$ cat src/rtl/vga_pkg.sv
// Shared VGA constants: 640x480 display timing and the half-resolution framebuffer geometry.
package vga_pkg;

    localparam int H_DISP  = 640;
    localparam int H_FP    = 16;
    localparam int H_SYNC  = 96;
    localparam int H_BP    = 48;
    localparam int H_TOTAL = H_DISP + H_FP + H_SYNC + H_BP;

    localparam int V_DISP  = 480;
    localparam int V_FP    = 10;
    localparam int V_SYNC  = 2;
    localparam int V_BP    = 33;
    localparam int V_TOTAL = V_DISP + V_FP + V_SYNC + V_BP;

    localparam int FB_HRES   = 320;
    localparam int FB_VRES   = 240;
    localparam int FB_PIX_W  = 4;
    localparam int FB_ADDR_W = 17;

    typedef enum logic [1:0] {
        ST_IDLE    = 2'd0,
        ST_DISP_RD = 2'd1,
        ST_WR      = 2'd2
    } arb_state_e;

endpackage

$ cat src/rtl/rr_arb2.sv
// Two-requester round-robin arbiter; the requester not granted last wins a tie.
module rr_arb2 (
    input  logic       clk,
    input  logic       rst,
    input  logic [1:0] req,
    input  logic       enable,
    output logic [1:0] gnt
);

    logic prio_r;

    // One-hot grant selection from the current tie-break pointer
    always_comb begin
        gnt = 2'b00;
        if (!enable) begin
            gnt = 2'b00;
        end else if (req == 2'b11) begin
            gnt = prio_r ? 2'b10 : 2'b01;
        end else begin
            gnt = req;
        end
    end

    // Pointer moves to the other requester after each grant
    always_ff @(posedge clk or posedge rst) begin
        if (rst) begin
            prio_r <= 1'b0;
        end else if (gnt[0]) begin
            prio_r <= 1'b1;
        end else if (gnt[1]) begin
            prio_r <= 1'b0;
        end else begin
            prio_r <= prio_r;
        end
    end

endmodule

$ cat src/rtl/vga_fb_arbiter.sv
// Double-buffered framebuffer port arbiter: display fetch has priority, two writers share
// the remaining cycles round-robin, and bank swaps happen at vertical-blank start.
module vga_fb_arbiter
    import vga_pkg::*;
#(
    parameter int HRES   = FB_HRES,
    parameter int VRES   = FB_VRES,
    parameter int PIX_W  = FB_PIX_W,
    parameter int ADDR_W = FB_ADDR_W
) (
    input  logic              clk,
    input  logic              rst,
    input  logic [9:0]        row,
    input  logic [9:0]        col,
    input  logic              in_display,
    output logic              mem_en,
    output logic              mem_we,
    output logic [ADDR_W:0]   mem_addr,
    output logic [PIX_W-1:0]  mem_wdata,
    input  logic [PIX_W-1:0]  mem_rdata,
    output logic [PIX_W-1:0]  pix_data,
    input  logic              w0_req,
    input  logic [ADDR_W-1:0] w0_addr,
    input  logic [PIX_W-1:0]  w0_data,
    output logic              w0_gnt,
    input  logic              w1_req,
    input  logic [ADDR_W-1:0] w1_addr,
    input  logic [PIX_W-1:0]  w1_data,
    output logic              w1_gnt,
    input  logic              swap_req,
    output logic              swap_ack,
    output logic              front_bank
);

    localparam logic [ADDR_W-1:0] FB_SIZE    = ADDR_W'(HRES * VRES);
    localparam logic [9:0]        VBLANK_ROW = 10'(2 * VRES);

    arb_state_e        state_r;
    logic [9:0]        col_q_r;
    logic [9:0]        row_q_r;
    logic              front_bank_r;
    logic              pending_r;
    logic              rd_valid_r;
    logic [PIX_W-1:0]  pix_r;

    logic              fetch_s;
    logic              vblank_start_s;
    logic              wr_any_s;
    logic              wr_ok_s;
    logic [1:0]        wr_req_s;
    logic [1:0]        wr_gnt_s;
    logic [ADDR_W-1:0] disp_addr_s;
    logic [ADDR_W-1:0] wr_addr_s;
    logic [PIX_W-1:0]  wr_data_s;

    assign fetch_s        = (col != col_q_r) && in_display && !col[0];
    assign vblank_start_s = (row != row_q_r) && (row == VBLANK_ROW);
    assign disp_addr_s    = ADDR_W'(row[9:1]) * ADDR_W'(HRES) + ADDR_W'(col[9:1]);

    // A writer still showing its grant is masked so a lingering req is not served twice
    assign wr_req_s = {w1_req & ~w1_gnt, w0_req & ~w0_gnt};
    assign wr_any_s = |wr_gnt_s;
    assign wr_ok_s  = (wr_addr_s < FB_SIZE);

    rr_arb2 u_rr_arb2 (
        .clk    (clk),
        .rst    (rst),
        .req    (wr_req_s),
        .enable (!fetch_s),
        .gnt    (wr_gnt_s)
    );

    // Selected writer's address and data
    always_comb begin
        wr_addr_s = w0_addr;
        wr_data_s = w0_data;
        if (wr_gnt_s[1]) begin
            wr_addr_s = w1_addr;
            wr_data_s = w1_data;
        end else begin
            wr_addr_s = w0_addr;
            wr_data_s = w0_data;
        end
    end

    // Arbiter FSM: one RAM access decided per cycle, all bus and grant outputs registered
    always_ff @(posedge clk or posedge rst) begin
        if (rst) begin
            state_r   <= ST_IDLE;
            mem_en    <= 1'b0;
            mem_we    <= 1'b0;
            mem_addr  <= {(ADDR_W + 1){1'b0}};
            mem_wdata <= {PIX_W{1'b0}};
            w0_gnt    <= 1'b0;
            w1_gnt    <= 1'b0;
        end else if (fetch_s) begin
            state_r   <= ST_DISP_RD;
            mem_en    <= 1'b1;
            mem_we    <= 1'b0;
            mem_addr  <= {front_bank_r, disp_addr_s};
            mem_wdata <= {PIX_W{1'b0}};
            w0_gnt    <= 1'b0;
            w1_gnt    <= 1'b0;
        end else if (wr_any_s) begin
            state_r   <= ST_WR;
            mem_en    <= wr_ok_s;
            mem_we    <= wr_ok_s;
            mem_addr  <= {~front_bank_r, wr_addr_s};
            mem_wdata <= wr_data_s;
            w0_gnt    <= wr_gnt_s[0];
            w1_gnt    <= wr_gnt_s[1];
        end else begin
            state_r   <= ST_IDLE;
            mem_en    <= 1'b0;
            mem_we    <= 1'b0;
            mem_addr  <= mem_addr;
            mem_wdata <= mem_wdata;
            w0_gnt    <= 1'b0;
            w1_gnt    <= 1'b0;
        end
    end

    // Bank swap: a request waits for the next vertical-blank start, extra requests fold in
    always_ff @(posedge clk or posedge rst) begin
        if (rst) begin
            front_bank_r <= 1'b0;
            pending_r    <= 1'b0;
            swap_ack     <= 1'b0;
        end else if (vblank_start_s && (pending_r || swap_req)) begin
            front_bank_r <= ~front_bank_r;
            pending_r    <= 1'b0;
            swap_ack     <= 1'b1;
        end else begin
            front_bank_r <= front_bank_r;
            pending_r    <= pending_r | swap_req;
            swap_ack     <= 1'b0;
        end
    end

    // Counter history and read-return pipeline (RAM data is valid one cycle after the bus read)
    always_ff @(posedge clk or posedge rst) begin
        if (rst) begin
            col_q_r    <= 10'd0;
            row_q_r    <= 10'd0;
            rd_valid_r <= 1'b0;
            pix_r      <= {PIX_W{1'b0}};
        end else begin
            col_q_r    <= col;
            row_q_r    <= row;
            rd_valid_r <= (state_r == ST_DISP_RD);
            if (rd_valid_r) begin
                pix_r <= mem_rdata;
            end else begin
                pix_r <= pix_r;
            end
        end
    end

    assign pix_data   = in_display ? pix_r : {PIX_W{1'b0}};
    assign front_bank = front_bank_r;

endmodule

$ cat config.mk
export PLATFORM = ihp-sg13g2
export DESIGN_NAME = vga_fb_arbiter
export DESIGN_NICKNAME = d
export VERILOG_FILES = /design/src/rtl/vga_pkg.sv /design/src/rtl/rr_arb2.sv /design/src/rtl/vga_fb_arbiter.sv
export SDC_FILE = /design/constraint.sdc
export NUM_CORES = 1
export LEC_CHECK = 0
export ABC_AREA = 1
export BUFFER_PORTS_ARGS = -buffer_cell sg13g2_buf_1
export CORE_ASPECT_RATIO = 0.75
export CORE_MARGIN = 20
export CORE_UTILIZATION = 34
export CTS_CLUSTER_SIZE = 8
export DETAILED_ROUTE_END_ITERATION = 7
export GPL_TIMING_DRIVEN = 1
export PLACE_DENSITY = 0.58
export SLEW_MARGIN = 25
export SYNTH_ARGS = -nofsm -noshare
export SYNTH_HDL_FRONTEND = slang
export SYNTH_SLANG_ARGS = --single-unit
$ cat constraint.sdc
create_clock -name clk -period 2.79 [get_ports clk]
set_input_delay 0.558 -clock clk [delete_from_list [all_inputs] [get_ports clk]]
set_output_delay 0.558 -clock clk [all_outputs]
set_load 0.01 [all_outputs]
==> results of run 1 <==
==> logic make-up after synthesis <==
logic type                after synthesis
xor gates and xnor gates               31
muxes                                  14
and+or+nand+nor                       164
DFF                                    57
AOI/OAI and AO/OA                      51
buffers and inverters                  46
==> metal layers <==
metal   part of all wire [%]  global-route usage (%)  wire length, µm
Metal2                    50                   13.10             6094
Metal4                  0.40                       0               48
Metal3                    49                   10.67             5995
Metal5                     0                       0                0
==> path summary, 6_finish.rpt <==
path / from / cells past startpoint / to
max: col[9] / 17 / mem_en
min: state_r[1] / 1 / rd_valid_r
max reg2reg: col_q_r[5] / 15 / mem_en
min reg2reg: state_r[1] / 1 / rd_valid_r
max in group asynchronous: rst / 4 / row_q_r[4]
min in group asynchronous: rst / 2 / pix_r[3]
==> cells in the final DEF (no fill, tap or decap), drive strengths merged <==
cell    synthesis  routed
buf             9     140
nand2          85      85
dfrbpq         57      57
inv            37      44
o21ai          24      24
nor2           22      22
a21oi          21      21
nand3          17      17
nand2b         17      17
xor2           16      16
xnor2          15      15
mux2           14      14
nor2b          10      10
nor4            4       4
nor3            4       4
a22oi           3       3
nand3b          3       3
a21o            2       2
nand4           1       1
or2             1       1
a221oi          1       1
==> through the flow <==
| stage | utilization, % | power, mW | area (µm²) | cells |
|---|---|---|---|---|
| 5_1_grt | 46.07 | 2.904 | 7232 | 501 |
| 3_5_place_dp | 41.05 | 1.624 | 6445 | 477 |
| 6_report | 46.07 | 2.799 | 7232 | 501 |
| 3_3_place_gp | 41.05 | 1.620 | 6445 | 477 |
| 4_1_cts | 46.07 | 2.825 | 7232 | 501 |
| 2_1_floorplan | - | 1.486 | 5632 | 363 |
==> power by group <==
group | switching, mW | internal [mW] | total (mW)
Combinational | 0.196 | 0.148 | 0.344
Clock | 0.326 | 0.863 | 1.19
Sequential | 0.0348 | 1.23 | 1.26
Total | 0.557 | 2.24 | 2.80
==> state kept, by name, summed over array words and instances, names as in the netlist <==
| register | flops |
|---|---|
| swap_ack | 1 |
| pending_r | 1 |
| row_q_r | 10 |
| rd_valid_r | 1 |
| pix_r | 4 |
| mem_en | 1 |
| state_r | 2 |
| mem_wdata | 4 |
| col_q_r | 10 |
| mem_addr | 18 |
| w1_gnt | 1 |
| w0_gnt | 1 |
| mem_we | 1 |
| u_rr_arb2.prio_r | 1 |
| front_bank | 1 |
==> synthesized netlist by cell type <==
master | number | area [µm²]
a221oi_1 | 1 | 14.52
nand2_1 | 78 | 566.1
nand2b_1 | 16 | 145.2
nand3_1 | 17 | 154.2
nor2_1 | 17 | 123.4
buf_4 | 1 | 14.52
dfrbpq_1 | 57 | 2792
or2_1 | 1 | 9.072
nand2_2 | 7 | 76.20
nor4_1 | 4 | 43.55
nor3_1 | 4 | 36.29
a21oi_1 | 20 | 181.4
nor2_2 | 5 | 54.43
mux2_1 | 14 | 254.0
xnor2_1 | 15 | 217.7
inv_2 | 3 | 21.77
o21ai_1 | 24 | 217.7
buf_1 | 4 | 29.03
nor2b_1 | 10 | 90.72
a21oi_2 | 1 | 14.52
buf_2 | 4 | 36.29
nand2b_2 | 1 | 14.52
a22oi_1 | 3 | 32.55
a21o_1 | 2 | 25.40
nand4_1 | 1 | 10.89
nand3b_1 | 3 | 38.10
xor2_1 | 16 | 232.2
inv_1 | 34 | 185.1
==> cell type report <==
class	instances	area (µm²)	area share [%]
multi-input cells	260	2553	35.30
clock inverters	7	38.10	0.5268
inverters	37	206.8	2.860
clock buffers	17	749.3	10.36
flip-flops and latches	57	2792	38.61
repair buffers	123	892.7	12.34
==> impl_metrics.toml, run 1 <==
[worst_setup_path]
arrival_ps = 2180
slowest_delay_ps = 190
critPathMostFrequentCell = "nand2_1"
critical_path.max_fanout = 7
cp_slowest_cell = "buf_1"
rrSetupSlack_ps = 960
crit_type = "input port to flip-flop"
required_ps = 2960
cp_cell_sequence = "buf_1 -> inv_1 -> nand2_1 -> nand3_1 -> nor4_1 -> nand2_1 -> nand2_1 -> buf_1 -> nand2_1 -> buf_1 -> o21ai_1 -> nand2_1 -> nand2_1 -> nand2_1 -> nand2_1 -> nand2_1 -> nand2_1"
crit_path_end_kind = "flip-flop"
cp_top_family = "simple AND/OR/NAND/NOR gates"
cp.buffers_inverters = 4
setup.worst_path.start_class = "input port"

[synth]
yosys.area_share.simple_pct = 24.20
synthMuxAreaShare_pct = 4.510
synth_comb_area_leader = "simple AND/OR/NAND/NOR gates"
syn_avg_cell_area_um2 = 15.51
synth_cell_types = 28
ys_seq_area_share_pct = 49.58
synth_xor_area_share_pct = 7.990
synth_warnings = 1
synth.cell_area_mm2 = 0.005632
synthCells = 363
synth_compound_area_share_pct = 8.632
synth_seq_cells = 57
syn-num-nets = 435

[place]
dp_slack_ps = 462.9
dp_hpwl_mm = 9.839
gp_congestion = 0.5778
io_buffers = 103

[clock_network]
cts_buffers = 17
cts_max_level = 4
clockBufferDepth = 2
insertion_delay_ps = 290
cts.sinks = 57
clkSlewWorstSetupHoldPaths_ps = 30
cts_tree = "built"
cts-root-buf = "buf_8"
postCtsSetupBuffers = 0
post_cts_resized = 0
holdBufCountCts = 0

[routing]
drc = 0
first_pass_iters = 4
drtIter0Drc = 87
viasPerCell = 5.244
antenna_left = 0
wl_per_cell_um = 24.23
vias = 2627
wirelength_mm = 12.14

[global_routing]
grt_pass1_vias = 2916
grt_max_degree = 17
grt_pass1_wl_mm = 18.95
grt.total_usage_pct = 5.885
grt_antenna_before_repair = 0
overflow = 0

[sta]
worst_slew_pin_slew_ps = 249.9
fin_setup_tns_ps = 0
drv_slew = 0
slew_headroom_pct = 90.03
setup_viol = 0
max_freq_ghz = 0.4960
min_period_ps = 2016
hold_viol = 0
fin_crit_sh_pct = 72.26
hold_ws_ps = 237.2
grt_setup_unrepaired = "false"
drv_fanout = 1
worst_slack_ps = 774.0
finClkSkew_ps = 4.429

[power]
leakagePower_nw = 569.3
peakVddDrop_uv = 14930
p_per_area_mw_per_mm2 = 387.0

[floorplanning]
rows = 28
n_tap_cell = 0
core_mm2 = 0.01570
die_w_um = 188.6
die_height_um = 151.5
fp.dieArea_mm2 = 0.02857
initial_core_util_pct = 35.88
num_io_pins = 104

[flow_run]
drv_cap = 0

[worst_hold_path]
hold_class = "flip-flop to flip-flop"

[status]
violations = "max-fanout violations"
outcome = "finished with violations"

[layout]
area_growth_pct = 28.41
fillers = 971
layout.nets = 568
drive_gt1_share_pct = 6.786
n_antenna_cell = 0
(Power assumes the default switching activity.)
==> run 2, diff against run 1 <==
==> constraint.sdc (replaced) <==
create_clock -name clk -period 1.9 [get_ports clk]
set_input_delay 0.38 -clock clk [delete_from_list [all_inputs] [get_ports clk]]
set_output_delay 0.38 -clock clk [all_outputs]
set_load 0.01 [all_outputs]
==> run 2 against run 1 <==
  * Setup slack got worse by 450 ps
  * The flow still finishes with violations (max-fanout violations)
  * First-iteration DRC count fell by 13%
  * Non-clock buffer count rose by 11
  * Hold slack got worse by 43 ps
  * Flip-flop and latch count did not move
  * Routed wire length rose by 2.8%
  * Register-to-register slack got worse by 620 ps
  * Clock-buffer cell count did not move
  * Critical endpoint unchanged
  * Clock power rose by 46%
  * Design area rose by 1.4%
  * Global-route usage rose by 0.13 points
  * Power rose by 47%
==> impl_metrics.toml, run 2 (same netlist as run 1, synthesis figures left out) <==
[power]
p_seq_share_pct = 45.1
pwr-share-clk_pct = 42.2
leakagePower_nw = 563.4
p_int_mw = 3.302
peakVddDrop_uv = 11760
p_per_area_mw_per_mm2 = 561.3
netSwitchingPower_uw = 814.0
swShare_pct = 19.77
comb_power_share_pct = 12.7

[layout]
fin_area_mm2 = 0.007334
reg_top3 = "mem_addr x18, col_q_r x10, row_q_r x10"
fillers = 974
area_growth_pct = 30.22
layout.nets = 579
largest_register_ffs = 18
seq_area_mm2 = 0.002792
drive_gt1_share_pct = 7.422
final_common_cell = "buf_1"
n_antenna_cell = 0
largest_register = "mem_addr"
multi_input_comb_area_mm2 = 0.002553
final_cell_mix = "130 x buf_1, 78 x nand2_1, 57 x dfrbpq_1"

[place]
dp_slack_ps = 36.17
place_area_mm2 = 0.006546
gp_congestion = 0.5713
dp_hpwl_mm = 10.42
io_buffers = 103

[routing]
wl_metal2_mm = 6.304
wl_per_cell_um = 24.37
vias = 2641
topRoutingLayerUsed = "Metal5"
route.metal4.wl_um = 25
wirelength_mm = 12.48
antenna_left = 0
drtIter0Drc = 76
first_pass_iters = 4
viasPerCell = 5.158
wl_metal3_mm = 6.138
drc = 0

[global_routing]
grt.total_usage_pct = 6.010
grt_antenna_before_repair = 0
grt_max_degree = 17
grt_pass1_wl_mm = 19.03
grt_pass1_vias = 2926
overflow = 0

[floorplanning]
fp.dieArea_mm2 = 0.02857
die_height_um = 151.5
core_mm2 = 0.01570
num_io_pins = 104
n_tap_cell = 0
rows = 28
initial_core_util_pct = 35.88
die_w_um = 188.6

[clock_network]
cts_tree = "built"
clockBufferDepth = 2
cts_buffers = 17
cts_max_level = 4
post_cts_resized = 0
clkSlewWorstSetupHoldPaths_ps = 30
postCtsSetupBuffers = 0
cts.sinks = 57
cts-root-buf = "buf_8"
holdBufCountCts = 0
insertion_delay_ps = 300

[sta]
slew_headroom_pct = 90.52
fin_crit_sh_pct = 82.77
setup_viol = 0
finClkSkew_ps = 11.25
worst_slack_ps = 327.3
min_period_ps = 1573
hold_viol = 0
hold_ws_ps = 193.9
drv_slew = 0
fin_setup_tns_ps = 0
worst_slew_pin_slew_ps = 237.8
max_freq_ghz = 0.6358
drv_fanout = 1
grt_setup_unrepaired = "false"

[worst_setup_path]
critical_path.max_fanout = 7
setup.worst_path.start_class = "input port"
crit_type = "input port to flip-flop"
crit_path_end_kind = "flip-flop"
required_ps = 2070
arrival_ps = 1740

[status]
violations = "max-fanout violations"
outcome = "finished with violations"

[worst_hold_path]
hold_class = "input port to flip-flop"

[flow_run]
drv_cap = 0
-- run 2: changes by cell type in the layout (fill, tap and decap cells not counted), sizes merged --
cell,previous run,this run
buf,140,151
-- run 2: path summary, 6_finish.rpt --
path	startpoint	to	slack (ps)	cells after the start
worst max-delay path	col[4]	mem_en	330	16
worst min-delay path	col[6]	col_q_r[6]	190	1
worst max register to register	col_q_r[5]	mem_en	340	14
worst min register to register	state_r[1]	rd_valid_r	240	1
max in group asynchronous	rst	mem_addr[2]	1000	4
min in group asynchronous	rst	col_q_r[7]	380	2
-- run 2: cell type report --
type / count / share of cell area, %
inverters: 37 / 2.820
multi-input cells: 260 / 34.81
clock buffers: 17 / 10.22
repair buffers: 134 / 13.56
clock inverters: 7 / 0.5195
flip-flops and latches: 57 / 38.08
-- run 2: power groups by stage --
stage                     clock network [mW]  registers [mW]  logic [mW]
after floorplan                            0            1.88       0.298
after detailed placement                   0            1.87       0.535
after CTS                               1.76            1.86       0.537
after global routing                    1.81            1.87       0.591
after global placement                     0            1.87       0.528
final                                   1.74            1.86       0.523
-- run 2: through the flow --
step	power (mW)	std cells	util, %
floorplan	2.183	363	-
global placement	2.396	488	41.70
detailed placement	2.403	488	41.70
CTS	4.153	512	46.72
global route	4.272	512	46.72
finish	4.117	512	46.72
-- run 2: critical path, stage by stage --
cell and delay (ps):
buf_1 80, inv_1 60, nand2_1 40, nand4_1 120, nor4_1 140, nand2_1 80
nand2_1 90, nand2_1 150, buf_2 150, o21ai_1 140, nand2_1 80, nand2_1 40
nand2_1 50, nand2_1 40, nand2_1 60, nand2_1 40
-- run 2: per-layer routing --
layer	GRT usage, %	up-vias
Metal5	0	-
Metal4	0	4
Metal3	11.01	13
Metal2	13.23	1121
Metal1	-	1503
